[src/rtl/corr_packetizer.sv]
// corr_packetizer: snapshots the correlator accumulators at the end of an
// integration period and streams header + payload + footer as a byte stream
// over a valid/ready handshake. BINARY=0 emits one ASCII hex char per nibble
// plus a trailing CR; BINARY=1 emits raw bytes.
// Optional: define CORR_PACKETIZER_CHECKSUM_EN to put the XOR of all snapshot
// words in footer[31:0]; otherwise that field is the constant 32'hA5A5A5A5.
//
// state   | meaning
// --------+--------------------------------------------------------------
// IDLE    | waiting for start with enable high
// SNAP    | snapshot held, clear_acc pulsed, first header unit loaded
// HEADER  | emitting {7'b0, overrun, timestamp}
// PAYLOAD | emitting the shadow register, top word first
// FOOTER  | emitting {sequence, checksum}
// TERM    | emitting CR (ASCII mode only)
module corr_packetizer #(
  parameter int RESOLUTION = 24,
  parameter int NUM_WORDS  = 16,
  parameter int BINARY     = 0
) (
  input  logic                            clk,
  input  logic                            reset,
  input  logic                            enable,
  input  logic                            start,
  input  logic [NUM_WORDS*RESOLUTION-1:0] pulses,
  output logic                            clear_acc,
  output logic [7:0]                      tx_data,
  output logic                            tx_valid,
  input  logic                            tx_ready,
  output logic                            busy,
  output logic                            overrun
);

  localparam int PAY_W     = NUM_WORDS * RESOLUTION;
  localparam int FRAME_W   = 128 + PAY_W;
  localparam int UNIT_W    = (BINARY != 0) ? 8 : 4;
  localparam int UNITS     = FRAME_W / UNIT_W;
  localparam int HDR_UNITS = 64 / UNIT_W;
  localparam int PAY_END   = HDR_UNITS + PAY_W / UNIT_W;
  localparam int IDX_W     = $clog2(UNITS + 1);

  typedef enum logic [2:0] {
    S_IDLE, S_SNAP, S_HEADER, S_PAYLOAD, S_FOOTER, S_TERM
  } state_t;

  state_t             state, next_state;
  logic [55:0]        ts_cnt;
  logic [31:0]        seq_num;
  logic [PAY_W-1:0]   shadow;
  logic [63:0]        hdr_reg;
  logic [31:0]        chk_val;
  logic [IDX_W-1:0]   rem_cnt;
  logic [IDX_W-1:0]   idx;
  logic [IDX_W-1:0]   sel_idx;
  logic [FRAME_W-1:0] frame;
  int                 shift_amt;
  logic [3:0]         nib;
  logic [7:0]         unit_byte;
  logic               xfer;
  logic               last_unit;
  logic               accept;
  logic               final_xfer;

  // rem_cnt counts down the units still to follow the one on the bus
  assign xfer       = tx_valid && tx_ready;
  assign last_unit  = (rem_cnt == '0);
  assign idx        = IDX_W'(UNITS - 1) - rem_cnt;
  assign accept     = (state == S_IDLE) && start && enable;
  assign final_xfer = xfer && ((state == S_TERM) ||
                               ((BINARY != 0) && (state == S_FOOTER) && last_unit));
  assign frame      = {hdr_reg, shadow, seq_num, chk_val};

`ifdef CORR_PACKETIZER_CHECKSUM_EN
  localparam int EXT_W = (RESOLUTION > 32) ? RESOLUTION : 32;
  logic [31:0]      chk_reg;
  logic [31:0]      chk_comb;
  logic [EXT_W-1:0] word_ext;

  // XOR of all snapshot words, each zero-extended or truncated to 32 bits
  always_comb begin
    chk_comb = '0;
    word_ext = '0;
    for (int i = 0; i < NUM_WORDS; i++) begin
      word_ext = '0;
      word_ext[RESOLUTION-1:0] = shadow[i*RESOLUTION +: RESOLUTION];
      chk_comb = chk_comb ^ word_ext[31:0];
    end
  end

  // checksum registered in SNAP, well before the footer needs it
  always_ff @(posedge clk or negedge reset) begin
    if (!reset)                chk_reg <= '0;
    else if (state == S_SNAP)  chk_reg <= chk_comb;
  end

  assign chk_val = chk_reg;
`else
  assign chk_val = 32'hA5A5A5A5;
`endif

  // state register
  always_ff @(posedge clk or negedge reset) begin
    if (!reset) state <= S_IDLE;
    else        state <= next_state;
  end

  // next-state logic; unit index marks the section boundaries
  always_comb begin
    next_state = state;
    case (state)
      S_IDLE:    if (accept) next_state = S_SNAP;
      S_SNAP:    next_state = S_HEADER;
      S_HEADER:  if (xfer && (idx == IDX_W'(HDR_UNITS - 1))) next_state = S_PAYLOAD;
      S_PAYLOAD: if (xfer && (idx == IDX_W'(PAY_END - 1)))   next_state = S_FOOTER;
      S_FOOTER:  if (xfer && last_unit) next_state = (BINARY != 0) ? S_IDLE : S_TERM;
      S_TERM:    if (xfer) next_state = S_IDLE;
      default:   next_state = S_IDLE;
    endcase
  end

  // Moore outputs
  always_comb begin
    busy      = (state != S_IDLE);
    clear_acc = (state == S_SNAP);
    tx_valid  = (state == S_HEADER) || (state == S_PAYLOAD) ||
                (state == S_FOOTER) || (state == S_TERM);
  end

  // selects the next unit of the frame, MSB first, and encodes it
  always_comb begin
    sel_idx   = (state == S_SNAP) ? '0 : idx + IDX_W'(1);
    shift_amt = FRAME_W - UNIT_W * (int'(sel_idx) + 1);
    nib       = 4'(frame >> shift_amt);
    if (BINARY != 0)       unit_byte = 8'(frame >> shift_amt);
    else if (nib < 4'd10)  unit_byte = 8'h30 + {4'h0, nib};
    else                   unit_byte = 8'h37 + {4'h0, nib};
  end

  // free-running timestamp, gated by enable
  always_ff @(posedge clk or negedge reset) begin
    if (!reset)      ts_cnt <= '0;
    else if (enable) ts_cnt <= ts_cnt + 56'd1;
  end

  // sticky overrun on any enabled start that finds the block busy
  always_ff @(posedge clk or negedge reset) begin
    if (!reset)                                      overrun <= 1'b0;
    else if (start && enable && (state != S_IDLE))   overrun <= 1'b1;
  end

  // snapshot of accumulators and header fields at start acceptance
  always_ff @(posedge clk or negedge reset) begin
    if (!reset) begin
      shadow  <= '0;
      hdr_reg <= '0;
    end else if (accept) begin
      shadow  <= pulses;
      hdr_reg <= {7'b0, overrun, ts_cnt};
    end
  end

  // packet sequence number advances on the last byte of each packet
  always_ff @(posedge clk or negedge reset) begin
    if (!reset)          seq_num <= '0;
    else if (final_xfer) seq_num <= seq_num + 32'd1;
  end

  // output byte register and unit down-counter; data holds while stalled
  always_ff @(posedge clk or negedge reset) begin
    if (!reset) begin
      rem_cnt <= '0;
      tx_data <= 8'h00;
    end else if (state == S_SNAP) begin
      rem_cnt <= IDX_W'(UNITS - 1);
      tx_data <= unit_byte;
    end else if (xfer && (state != S_TERM)) begin
      if (!last_unit) begin
        rem_cnt <= rem_cnt - IDX_W'(1);
        tx_data <= unit_byte;
      end else if (BINARY == 0) begin
        tx_data <= 8'h0D;
      end
    end
  end

endmodule

[config.mk]
export PLATFORM = ihp-sg13g2
export DESIGN_NAME = corr_packetizer
export DESIGN_NICKNAME = d
export VERILOG_FILES = /design/src/rtl/corr_packetizer.sv
export SDC_FILE = /design/constraint.sdc
export NUM_CORES = 1
export LEC_CHECK = 0
export BUFFER_PORTS_ARGS = -buffer_cell sg13g2_buf_2
export CORE_UTILIZATION = 58
export DETAILED_ROUTE_END_ITERATION = 12
export PLACE_DENSITY = 0.83
export SLEW_MARGIN = 0
export SYNTH_ARGS = -nofsm -noshare
export SYNTH_HDL_FRONTEND = slang
export SYNTH_SLANG_ARGS = --single-unit
[constraint.sdc]
create_clock -name clk -period 2.9 [get_ports clk]
set_input_delay 0 -clock clk [delete_from_list [all_inputs] [get_ports clk]]
set_output_delay 0 -clock clk [all_outputs]
set_load 0.005 [all_outputs]
# Word-level counts from Yosys, hierarchy flattened
# Cells that the tools add are included.
[word_totals]
ff_bits = 549
latch_bits = 0
ramBits = 0
rom_bits = 0
input_bits = 389
output_inout_bits = 12
elab_cells = 66
mem_count = 0
[classes]
addsub = 9
multipliers = 0
div_mod_pow = 0
order_cmp = 1
eq_ne = 14
shifts = 1
n_mux = 14
n_bitwise = 0
reduce_logical = 19
[op_table]
columns = ["operator", "count"]
rows = [
  ["505-bit by 32-bit >> shifter with 4-bit output", 1],
  ["56-bit by 1-bit adder with 56-bit output, second input constant", 1],
  ["8-bit two-way mux", 6],
  ["32-bit by 1-bit adder with 32-bit output, second input constant", 1],
  ["3-bit one-hot mux with 6 select lines", 1],
  ["3-bit two-way mux", 5],
  ["6-bit by 4-bit adder with 7-bit output, first input constant", 2],
  ["7-bit two-way mux", 2],
  ["2-bit inequality test, second input constant", 6],
  ["10-bit by 11-bit subtractor with 12-bit output, first input constant", 1],
  ["1-bit logical AND", 10],
  ["8-bit by 1-bit adder with 9-bit output, second input constant", 1],
  ["8-bit by 1-bit adder with 8-bit output, second input constant", 1],
  ["8-bit by 4-bit == test with 1-bit output, second input constant", 1],
  ["8-bit by 7-bit == test with 1-bit output, second input constant", 1],
  ["8-bit logical NOT", 1],
  ["7-bit by 8-bit subtractor with 8-bit output, first input constant", 1],
  ["8-bit by 1-bit subtractor with 8-bit output, second input constant", 1],
  ["3-bit by 2-bit == test with 1-bit output, second input constant", 2],
  ["3-bit == test, second input constant", 2],
  ["5-bit AND reduction", 1],
  ["4-bit less-than comparator, second input constant", 1],
  ["3-bit by 1-bit == test with 1-bit output, second input constant", 1],
  ["3-bit logical NOT", 1],
  ["other kinds (5)", 7],
]

# Logic depth before layout (Yosys ltp)
# Gate-level depths: netlist of the first run.
[depth]
depth_word = 11
mapped_depth = 18
depth_no_buf = 12

# Least setup slack after synthesis of the first run
# No wires, ideal clock.
[synth_path]
path_type = "reg-to-reg"
startpoint = "reg ts_cnt[0]"
endpoint = "reg ts_cnt[55]"
setup_ns = 0.123
t_arrival_ns = 2.264
required_time_ns = 2.777
setup_slack_ns = 0.513
stages_incl_launch_ff = 19
path_buffers = 7
synth_period_minus_slack_ns = 2.387
path_cell_list = "dfrbpq_1 buf_8 and4_1 buf_4 nand4_1 or2_1 buf_4 or4_1 buf_4 or2_1 buf_2 nor3_2 and3_1 buf_2 and3_2 buf_8 nand4_1 nor2_2 xor2_1"
[synth_via]
elab_chain_cells = 1
[synth_lines]
columns = ["item", "line", "rtl"]
rows = [
  ["from (decl)", "47", "logic [55:0] ts_cnt;"],
  ["from (signal assigned)", "142", "else if (enable) ts_cnt <= ts_cnt + 56'd1;"],
  ["56-bit by 1-bit adder with 56-bit output", "142", ""],
]
# No other way between the ends.
# A chain may end at the register's enable or synchronous reset.

# Worst setup path after layout of the first run
[layout_path]
startpoint = "reg rem_cnt[2]"
endpoint = "reg tx_data[0]"
[layout_via]
elab_chain_cells = 11
elab_cells_between_ends = 14
cone_classes = "add/sub (6); order compare (1); shift (1); mux (5); reduce/logical (1)"
[layout_lines]
columns = ["item", "line", "rtl"]
rows = [
  ["from (decl)", "52", "logic [IDX_W-1:0] rem_cnt;"],
  ["from (signal assigned)", "174", "rem_cnt <= IDX_W'(UNITS - 1);"],
  ["from (signal assigned)", "178", "rem_cnt <= rem_cnt - IDX_W'(1);"],
  ["7-bit by 8-bit subtractor with 8-bit output", "67", "assign idx = IDX_W'(UNITS - 1) - rem_cnt;"],
  ["8-bit by 1-bit adder with 8-bit output", "131", "sel_idx = (state == S_SNAP) ? '0 : idx + IDX_W'(1);"],
  ["8-bit two-way mux", "131", ""],
  ["8-bit by 1-bit adder with 9-bit output", "132", "shift_amt = FRAME_W - UNIT_W * (int'(sel_idx) + 1);"],
  ["10-bit by 11-bit subtractor with 12-bit output", "132", ""],
  ["505-bit by 32-bit >> shifter with 4-bit output", "133", "nib = 4'(frame >> shift_amt);"],
  ["6-bit by 4-bit adder with 7-bit output (tied with other cells)", "136", "else unit_byte = 8'h37 + {4'h0, nib};"],
  ["7-bit two-way mux", "135", "else if (nib < 4'd10) unit_byte = 8'h30 + {4'h0, nib};"],
  ["7-bit two-way mux", "177", "if (!last_unit) begin"],
  ["8-bit two-way mux", "176", "end else if (xfer && (state != S_TERM)) begin"],
  ["8-bit two-way mux *", "173", "end else if (state == S_SNAP) begin"],
  ["to (signal assigned)", "175", "tx_data <= unit_byte;"],
  ["to (signal assigned)", "179", "tx_data <= unit_byte;"],
  ["to (decl)", "27", "output logic [7:0] tx_data,"],
]
# Every way passes the cells marked *; elsewhere a longest branch is shown, timed or not. The select of a mux whose other input is x is not followed.

==> summary.txt, run 1 <==
Run status
  • Outcome: complete, but fails checks
  • Violated checks: max-fanout violations

Setup path
  • Required time of the critical path: 3.08 ns
  • Data arrival time of the worst path: 3.06 ns
  • Startpoint types: flip-flop
  • Top fanout value on the critical path: 8
  • CP endpoint kind: flip-flop
  • Classification of the worst setup path: flip-flop to flip-flop

Clock network
  • Maximum buffer depth of the clock tree: 3
  • Clock latency reported for the late side of the worst-skew pair: 0.34 ns
  • Clk pin slew, worst setup/hold paths: 0.03 ns
  • Root Driver: buf_16
  • Clock buffers created by TritonCTS: 86
  • Clock tree from TritonCTS: built
  • CTS H-tree depth: 4
  • Count of clock tree sinks: 547

Route
  • Detail Route Metal4 WL: 32.26 mm
  • Drt initial violations: 3582
  • Remaining design rule violation count: 0
  • Via-per-instance ratio: 7.830
  • Wire length per cell after detailed routing: 48.57 um
  • Wl on Metal2: 72.87 mm
  • Total routed wirelength: 167.4 mm
  • TritonRoute pass-1 iters: 6
  • Metal3 WL: 60.60 mm
  • Number of vias after detailed routing: 26980
  • Remaining antenna violation count after routing: 0

Synthesis
  • Share of synthesized cell area in and, or, nand and nor gates: 0.1020
  • Number of warnings reported in the yosys synthesis log: 1
  • Parity-gate share of the synthesized area counting xor and xnor cells: 0.02744
  • Area contributors post-synth: dfrbpq_1, mux2_1, buf_1, nand2_1, a221oi_1
  • Fraction of the mapped netlist area in compound gates: 0.09449
  • Post-synthesis sequential element count: 547
  • Leading register cell type out of synthesis: dfrbpq_1
  • Synthesized instance count: 2438
  • Area leader, netlist: dfrbpq_1
  • Top-area cell type share of the netlist area: 0.5447
  • Synth unique cells: 33
  • Post-synth net total: 2827
  • Syn avg cell area: 20.18 sq um
  • Sequential fraction of the synthesis area: 0.5447
  • Mux cell area share after synthesis: 0.1851
  • Count leader, synth: dfrbpq_1
  • List of most frequent post-synthesis cells: dfrbpq_1, mux2_1, buf_1, nand2_1, o21ai_1
  • Largest family of logic cells by synthesized area: multiplexers
  • Cell area after synthesis: 0.04920 sq mm

STA
  • Setup violators final: 0
  • Worst clock skew: 0.02110 ns
  • Count of endpoints failing hold in the final timing report: 0
  • Pins over their fanout limit: 1
  • Max-slew violation count: 0
  • Transition time at the pin with the least slew margin: 0.5389 ns
  • Final worst hold slack: 0.1137 ns
  • Post-route worst setup slack: 0.02369 ns
  • Worst slew margin relative to its limit: 0.7851
  • Crit path time final: 2.876 ns
  • Fin crit share: 0.9918
  • Setup repair after global routing missed its margin: true
  • Max Clk Rate: 347.7 MHz

Power and ir drop
  • Share of power burned in registers: 0.449
  • Worst ir drop on vdd: 12.35 mV
  • Fraction of power spent switching nets: 0.2861
  • Pwr Density: 418.3 mW/mm^2
  • Switching pwr: 7.726 mW
  • Part of the total power dissipated in combinational logic: 0.270
  • Leakage: 1859 nW
  • Clock power share: 0.280
  • Internal Pwr Total: 19.27 mW

Floorplan
  • Standard cell core area: 0.08356 sq mm
  • Number of core rows: 76
  • Area enclosed by the die boundary: 0.1064 sq mm
  • Die W: 326.3 um
  • Starting density of the core: 0.5888
  • Top-level port count: 401
  • Tap cells: 0
  • Die height: 326.3 um

Layout
  • Fraction of layout cells with a size suffix above 1: 0.1628
  • Final Net Count: 3824
  • Fillers: 2779
  • Area taken by multi-input logic gates: 0.02013 sq mm
  • Max reg flops: 384
  • Register area: 0.02680 sq mm
  • Area Overhead vs Synth: 31.20%

Global route
  • Global routing Metal2 resource utilization: 0.4804
  • Antenna violations before repair: 2
  • Global-route wire length before repair: 232.2 mm
  • Routing layer with the top usage in global route: Metal2
  • Metal3 Track Usage GR: 0.2558
  • Overall overflow remaining after global route: 0
  • Global-route usage over all layers: 0.1989
  • Largest net degree at the start of global routing: 17
  • Via count of the first global-routing pass: 25650
  • Metal4 track demand over resource in global routing: 0.08981

Placed design
  • Setup Slack @ Placement: 0.1794 ns
  • Routability Congestion: 0.6179
  • Post-DP HPWL: 106.9 mm
  • Number of input and output port buffers inserted: 399

Worst hold path
  • Hold crit path type: primary input to asynchronous set/reset pin

Job
  • Max-cap violation count: 0
[per-stage QoR]
stage	std cells	setup TNS [ns]	utilization	instance area (sq um)	power, mW
2_1_floorplan	2438	0	-	49200	15.72
3_3_place_gp	2958	0	0.6434	53760	18.27
3_5_place_dp	2958	0	0.6434	53760	18.39
4_1_cts	3442	0	0.7720	64510	26.00
5_1_grt	3446	-0.01023	0.7725	64550	27.41
6_report	3446	0	0.7725	64550	27.00
[layout by cell type, fill, tap and decap left out, types with 39 or more instances in the layout]
master,synthesis,routed
a21oi_1,110,110
nand2b_1,52,52
dlygate4sd3_1,0,386
nand2_1,156,156
a221oi_1,75,75
dfrbpq_1,547,547
buf_2,53,444
nor2_1,42,42
a22oi_1,91,91
mux2_1,502,502
a21o_1,39,39
o21ai_1,119,119
xnor2_1,65,65
and2_1,56,56
buf_16,0,98
buf_1,200,323
nand3_1,107,107
[power groups by stage]
stage          Clock [mW]  Combinational [mW]  Sequential (mW)
6_report             7.57                7.30             12.1
5_1_grt              7.72                7.52             12.2
4_1_cts              7.27                6.69             12.0
3_5_place_dp            0                6.30             12.1
3_3_place_gp            0                6.20             12.1
2_1_floorplan           0                3.93             11.8
[critical path: stages, from the launching register on]
cell and delay (ns):
dfrbpq_1 0.27, buf_1 0.20, buf_1 0.20, buf_1 0.23, buf_1 0.22, nand2b_1 0.12, a21oi_1 0.16, o21ai_1 0.13
nand3_1 0.12, a21oi_1 0.14, a221oi_1 0.13, a221oi_1 0.24, nand4_1 0.23, and3_1 0.13, mux2_1 0.12, a221oi_1 0.09
[kinds of logic after synthesis]
| logic type | count (synthesis) |
|---|---|
| AO/OA/AOI/OAI | 434 |
| XOR/XNOR | 93 |
| buffers and inverters | 298 |
| flip-flops | 547 |
| multiplexers | 502 |
| other | 1 |
| AND/OR/NAND/NOR | 563 |
[routing by layer]
metal	up-vias	share of wire
Metal5	-	0.0098
Metal4	270	0.19
Metal3	2822	0.36
Metal2	12770	0.44
Metal1	11120	-
[layout make-up]
| class | instances | area share |
|---|---|---|
| Antenna cell | 1 | 0.00008432 |
| Sequential cell | 547 | 0.4151 |
| Inverter | 38 | 0.003204 |
| Timing Repair Buffer | 1169 | 0.2008 |
| Clock buffer | 98 | 0.06886 |
| Tie cell | 1 | 0.0001124 |
| Multi-Input combinational cell | 1592 | 0.3118 |
[final timing paths]
kind,startpoint,endpoint,slack [ns],depth (start not counted)
setup / recovery,rem_cnt[2],tx_data[0],0.02,15
hold / removal,reset,shadow[33],0.11,2
setup reg to reg,rem_cnt[2],tx_data[0],0.02,15
hold reg to reg,seq_num[31],seq_num[31],0.29,1
max in group asynchronous,reset,shadow[297],1.63,6
min in group clk,start,overrun,0.14,4
[repair_timing]
item	4_1_cts	5_1_grt
endpoints found under the setup margin	0	5
hold buffers	386	0
resized for setup	0	4
endpoints found under the hold margin	391	0
setup buffers	0	3
No activity file was read; power rests on OpenSTA's default activity.
==> run 2: changes to the inputs <==
Settings changed: REMOVE_ABC_BUFFERS set to 1.
==> run 2 against run 1 <==
The flow still finishes with violations (max-fanout violations). Register-to-register slack is essentially flat. Via count decreased by 3.0%. Sequential power barely moved. Hold slack worse by 0.014 ns. Critical path type unchanged. Critical endpoint is now tx_data[3]. Largest cell class unchanged. Highest routed layer unchanged.
==> summary.txt, run 2 (synthesized netlist as in run 1, its figures left out) <==
Global route
  • Global-route usage over all layers: 0.1847 (-0.01419)
  • Global-route wire length before repair: 219.1 mm (-5.7%)
  • Largest net degree at the start of global routing: 17 (unchanged)
  • Overall overflow remaining after global route: 0 (unchanged)
  • Via count of the first global-routing pass: 25010 (-2.5%)
  • Antenna violations before repair: 2 (unchanged)

Power and ir drop
  • Leakage: 1852 nW (-0.38%)
  • Pwr Density: 412.1 mW/mm^2 (-1.5%)
  • Worst ir drop on vdd: 10.90 mV (-12%)

Setup path
  • Classification of the worst setup path: flip-flop to flip-flop
  • CP endpoint kind: flip-flop
  • Data arrival time of the worst path: 3.03 ns (-0.03 ns)
  • Required time of the critical path: 3.05 ns (-0.03 ns)
  • Startpoint types: flip-flop
  • Depth of the worst register-to-register path: 14 (-1)
  • Most Frequent Cell on Critical Path: buf_1
  • Top fanout value on the critical path: 8 (unchanged)
  • Critical path cell sequence: buf_1 > buf_1 > nand2b_1 > a221oi_1 > buf_1 > buf_1 > a22oi_1 > a21o_1 > nand3_1 > a221oi_1 > nand3_1 > a21oi_2 > nand2_1 > a22oi_1
  • Worst-path cell with the longest stage delay: a221oi_1
  • Max incr delay on CP: 0.28 ns (about the same)

Clock network
  • CTS H-tree depth: 4 (unchanged)
  • Clock buffers created by TritonCTS: 86 (unchanged)
  • Maximum buffer depth of the clock tree: 3 (unchanged)
  • Clk pin slew, worst setup/hold paths: 0.03 ns (about the same)
  • Clock tree from TritonCTS: built
  • Root Driver: buf_16
  • Clock latency reported for the late side of the worst-skew pair: 0.33 ns (about the same)
  • Count of clock tree sinks: 547 (unchanged)

Layout
  • Most common cell after layout, fill and taps aside: dfrbpq_1
  • Area Overhead vs Synth: 31.03%
  • Core Util, Final: 0.7715 (-0.001021)
  • Fraction of layout cells with a size suffix above 1: 0.1615 (-0.001367)
  • Highest-count cells in the layout ignoring fill and taps: dfrbpq_1, mux2_1, buf_2, dlygate4sd3_1, buf_1
  • Max reg flops: 384 (unchanged)
  • Fillers: 2842 (+2.3%)
  • Final Net Count: 3816 (-0.21%)

STA
  • Setup violators final: 0 (unchanged)
  • Transition time at the pin with the least slew margin: 0.6286 ns (+0.08971 ns)
  • Max Clk Rate: 346.6 MHz (-0.30%)
  • Fin Setup TNS: 0 ns (unchanged)
  • Pins over their fanout limit: 1 (unchanged)
  • Max-slew violation count: 0 (unchanged)
  • Crit path time final: 2.885 ns (+0.008522 ns)
  • Fin crit share: 0.9948 (+0.002939)
  • Count of endpoints failing hold in the final timing report: 0 (unchanged)
  • Worst slew margin relative to its limit: 0.7493 (-0.03578)
  • Worst clock skew: 0.01092 ns (-0.01019 ns)

Job
  • Max-cap violation count: 0 (unchanged)

Route
  • Number of vias after detailed routing: 26160 (-3.0%)
  • Remaining design rule violation count: 0 (unchanged)
  • Wire length per cell after detailed routing: 45.49 um (-6.3%)
  • TritonRoute pass-1 iters: 5 (-1)
  • Remaining antenna violation count after routing: 0 (unchanged)
  • Drt initial violations: 3116 (-13%)
  • Via-per-instance ratio: 7.610 (-2.8%)
  • Total routed wirelength: 156.4 mm (-6.6%)

Run status
  • Violated checks: max-fanout violations
  • Outcome: complete, but fails checks

Worst hold path
  • Hold crit path type: primary input to asynchronous set/reset pin

Floorplan
  • Tap cells: 0 (unchanged)
  • Die W: 326.3 um (unchanged)
  • Top-level port count: 401 (unchanged)
  • Standard cell core area: 0.08356 sq mm (unchanged)
  • Starting density of the core: 0.5888 (unchanged)
  • Number of core rows: 76 (unchanged)
  • Area enclosed by the die boundary: 0.1064 sq mm (unchanged)
  • Die height: 326.3 um (unchanged)

Placed design
  • Post-DP HPWL: 102.5 mm (-4.1%)
  • Routability Congestion: 0.5896 (-4.6%)
  • Number of input and output port buffers inserted: 399 (unchanged)
[run 2: cell count changes in the layout (fill, tap and decap cells not counted), sizes merged]
cell / before / now
buf: 881 / 872
dlygate4sd3: 386 / 387
[run 2: final timing paths]
| check | slack [ns] | to | start |
|---|---|---|---|
| worst max-delay path | 0.02 | tx_data[3] | rem_cnt[0] |
| worst min-delay path | 0.1 | shadow[24] | reset |
| worst max register to register | 0.02 | tx_data[3] | rem_cnt[0] |
| worst min register to register | 0.29 | ts_cnt[41] | ts_cnt[41] |
| max in group asynchronous | 1.63 | shadow[259] | reset |
| min in group clk | 0.22 | shadow[109] | pulses[109] |
[run 2: worst max-delay path: cells and delay by family (launching register included)]
family | cells | cell delay, ns
AO/OA/AOI/OAI | 6 | 1.06
buffers and inverters | 4 | 0.79
AND/OR/NAND/NOR | 4 | 0.65
flip-flops | 1 | 0.21
[run 2: per-layer routing]
layer	part of all wire	wire, um	up-vias	GRT usage
Metal1	-	-	11100	-
Metal2	0.46	71590	12470	0.4602
Metal3	0.37	57930	2434	0.2422
Metal4	0.16	25600	158	0.06319
Metal5	0.0081	1274	-	0.001961
[run 2: area by class of cell]
class / instances / area [sq um] / share of cell area
multi-input cells: 1592 / 20170 / 0.3128
inverters: 38 / 206.8 / 0.003209
diodes: 1 / 5.443 / 0.00008444
repair buffers: 1161 / 12840 / 0.1992
tie cells: 1 / 7.258 / 0.0001126
flip-flops and latches: 547 / 26800 / 0.4157
clock buffers: 98 / 4445 / 0.06896
[run 2: through the flow]
| stage | power (mW) | setup slack [ns] | cell area, sq um | std cells | hold WS (ns) |
|---|---|---|---|---|---|
| global placement | 17.98 | 0.1818 | 53570 | 2942 | 0.1688 |
| CTS | 25.71 | 0.09862 | 64340 | 3427 | 0.04742 |
| global route | 27.09 | -0.01010 | 64470 | 3438 | 0.09962 |
| floorplan | 15.65 | -12.66 | 47140 | 2178 | 0.07319 |
| detailed placement | 18.14 | 0.1107 | 53570 | 2942 | 0.1752 |
| finish | 26.57 | 0.01517 | 64470 | 3438 | 0.09931 |
[run 2: repair_timing]
item | CTS | global route
resized for setup | 0 | 9
setup buffers | 0 | 10
endpoints found under the setup margin | 0 | 7
hold buffers | 387 | 0
hold endpoints to repair | 393 | 0
[run 2: power by group]
| part | switching (mW) | total, mW | internal, mW |
|---|---|---|---|
| logic | 4.12 | 6.97 | 2.85 |
| registers | 0.590 | 12.1 | 11.5 |
| clock network | 2.61 | 7.52 | 4.91 |
==> run 3: changes to the inputs <==
Settings changed: BUFFER_PORTS_ARGS -buffer_cell sg13g2_buf_2 to unset, CORE_UTILIZATION 58 to 59, DONT_BUFFER_PORTS set to 1, PLACE_DENSITY 0.83 to 0.78.
==> run 3 against run 2 <==
The run still ends with max-fanout violations unresolved. Flip-flop and latch count unchanged. Critical path depth up 1. Via count down 8.9%. Cell count down 11%. Clock skew up 0.0040 ns. Clock power down 1%. First-iteration DRC count down 10%. Critical endpoint is now tx_data[0]. Largest power group unchanged.
==> summary.txt, run 3 (synthesized netlist as in run 1, its figures left out) <==
Run status
  • Outcome: complete, but fails checks
  • Violated checks: max-fanout violations

Global route
  • Via count of the first global-routing pass: 23290 (-6.9%)
  • Antenna violations before repair: 0 (-2)
  • Overall overflow remaining after global route: 0 (unchanged)
  • Global-route wire length before repair: 199.2 mm (-9.1%)
  • Global-route usage over all layers: 0.1705 (-0.01422)
  • Largest net degree at the start of global routing: 25 (+8)

Setup path
  • Classification of the worst setup path: flip-flop to flip-flop
  • Data arrival time of the worst path: 3.07 ns (+0.04 ns)
  • Worst-case register-to-register setup slack: 0.02 ns (about the same)
  • Required time of the critical path: 3.08 ns (+0.03 ns)
  • Max incr delay on CP: 0.38 ns (+0.10 ns)
  • Depth of the worst register-to-register path: 15 (+1)
  • Critical path depth in cells: 15 (+1)
  • Most Frequent Cell on Critical Path: a221oi_1
  • Worst-path cell with the longest stage delay: a221oi_1
  • Number of buffers and inverters on the critical path: 4 (unchanged)
  • CP startpoint: rem_cnt[1]
  • Endpoint of the lowest-slack register-to-register path: tx_data[0]
  • Reg-to-reg startpoint: rem_cnt[1]
  • Timing endpoint of the critical path: tx_data[0]
  • Top fanout value on the critical path: 8 (unchanged)
  • CP endpoint kind: flip-flop
  • Critical path cell sequence: buf_1 > buf_2 > and3_1 > a221oi_1 > buf_4 > buf_1 > nand2b_1 > o21ai_1 > a221oi_1 > nor3_1 > a221oi_1 > nand3_1 > a21oi_2 > mux2_1 > a221oi_1
  • Top Family by Delay on Critical Path: compound AO/OA/AOI/OAI gates
  • Startpoint types: flip-flop

Floorplan
  • Die W: 323.8 um (-0.76%)
  • Area enclosed by the die boundary: 0.1048 sq mm (-1.5%)
  • Die height: 323.8 um (-0.76%)
  • Tap cells: 0 (unchanged)
  • Standard cell core area: 0.08287 sq mm (-0.83%)
  • Top-level port count: 401 (unchanged)
  • Number of core rows: 76 (unchanged)
  • Starting density of the core: 0.5937 (+0.004898)

Clock network
  • CTS H-tree depth: 4 (unchanged)
  • Clock buffers created by TritonCTS: 86 (unchanged)
  • Maximum buffer depth of the clock tree: 3 (unchanged)
  • Clk pin slew, worst setup/hold paths: 0.03 ns (about the same)
  • Count of clock tree sinks: 547 (unchanged)
  • Root Driver: buf_16
  • Clock latency reported for the late side of the worst-skew pair: 0.34 ns (about the same)
  • Clock tree from TritonCTS: built

Route
  • Remaining antenna violation count after routing: 0 (unchanged)
  • TritonRoute pass-1 iters: 6 (+1)
  • Total routed wirelength: 141.1 mm (-9.8%)
  • Via-per-instance ratio: 7.777 (+2.2%)
  • Wire length per cell after detailed routing: 46.00 um (+1.1%)
  • Remaining design rule violation count: 0 (unchanged)
  • Number of vias after detailed routing: 23840 (-8.9%)
  • Drt initial violations: 2790 (-10%)

Worst hold path
  • Min-Delay Startpoint: start
  • Hold crit path type: primary input to flip-flop

Placed design
  • Area after detailed placement: 0.05025 sq mm (-6.2%)
  • Routability Congestion: 0.5727 (-2.9%)
  • Number of input and output port buffers inserted: 0 (-100%)
  • Post-DP HPWL: 97.78 mm (-4.6%)

STA
  • Pins over their fanout limit: 1 (unchanged)
  • Max-slew violation count: 0 (unchanged)
  • Setup violators final: 0 (unchanged)
  • Fin crit share: 0.9943 (about the same)
  • Crit path time final: 2.883 ns (-0.001463 ns)
  • Worst slew margin relative to its limit: 0.7935 (+0.04423)
  • Final worst hold slack: 0.02742 ns (-0.07188 ns)
  • Transition time at the pin with the least slew margin: 0.5177 ns (-0.1109 ns)
  • Max Clk Rate: 346.8 MHz (about the same)
  • Worst clock skew: 0.01490 ns (+0.003984 ns)
  • Count of endpoints failing hold in the final timing report: 0 (unchanged)

Power and ir drop
  • Leakage: 1962 nW (+5.9%)
  • Worst ir drop on vdd: 10.16 mV (-6.8%)
  • Pwr Density: 430.5 mW/mm^2 (+4.5%)

Layout
  • Max reg flops: 384 (unchanged)
  • Fillers: 3002 (+5.6%)
  • Most common cell after layout, fill and taps aside: dfrbpq_1
  • Final cell area excluding filler cells: 0.06114 sq mm (-5.2%)
  • Area taken by multi-input logic gates: 0.02015 sq mm (about the same)
  • Final Net Count: 3442 (-9.8%)
  • Register area: 0.02680 sq mm (unchanged)
  • Highest-count cells in the layout ignoring fill and taps: dfrbpq_1, mux2_1, dlygate4sd3_1, buf_1, nand2_1
  • Area Overhead vs Synth: 24.27%
  • Fraction of layout cells with a size suffix above 1: 0.05256 (-0.1089)

Job
  • Max-cap violation count: 0 (unchanged)
[run 3: cell count changes in the layout (fill, tap and decap cells not counted), moves of 2 or more]
cell | previous run | this run
buf_2 | 439 | 37
antennanp | 1 | 3
a21oi_2 | 4 | 2
buf_8 | 6 | 10
buf_4 | 1 | 9
buf_1 | 328 | 344
a21oi_1 | 106 | 108
[run 3: final cells by class]
class                           instances  share of cell area
Timing Repair Buffer                  787              0.1557
Clock buffer                           98             0.07271
Sequential cell                       547              0.4383
Multi-Input combinational cell       1592              0.3296
Tie cell                                1           0.0001187
Inverter                               38            0.003383
Antenna cell                            3           0.0002671
[run 3: worst min-delay path, delay by kind of cell]
family           cells  cell delay [ns]
and+or+nand+nor      3             0.30
[run 3: repair_timing]
item / 4_1_cts / 5_1_grt
hold endpoints to repair: 419 / 0
hold buffers: 387 / 0
endpoints found under the setup margin: 0 / 6
setup buffers: 0 / 5
gates resized for setup: 0 / 10
[run 3: power breakdown]
group	internal (mW)	switching (mW)	total, mW
clock	4.90	2.50	7.41
combinational	2.77	4.06	6.83
sequential	11.5	0.592	12.1
[run 3: layer usage]
metal   track usage  vias to the layer above  wire length, um
Metal5            0                        -              448
Metal1            -                    10360                -
Metal3       0.2425                     1944            56430
Metal4      0.03810                       77            18360
Metal2       0.4223                    11460            65810
[run 3: worst min-delay path by stage]
stage | to | depth (start not counted)
after global routing | overrun | 3
final | overrun | 3
after global placement | ts_cnt[0] | 1
after floorplan | ts_cnt[0] | 1
after CTS | overrun | 3
after detailed placement | ts_cnt[0] | 1
[run 3: through the flow]
step	TNS, ns	power (mW)	utilization	cells	setup WS [ns]
after CTS	0	25.64	0.7363	3054	0.003134
after floorplan	-5590.66	15.65	-	2178	-12.66
after global routing	-0.009677	26.94	0.7375	3063	-0.009677
final	0	26.32	0.7377	3066	0.01663
after detailed placement	0	18.06	0.6064	2569	0.05875
after global placement	0	17.96	0.6064	2569	0.09277
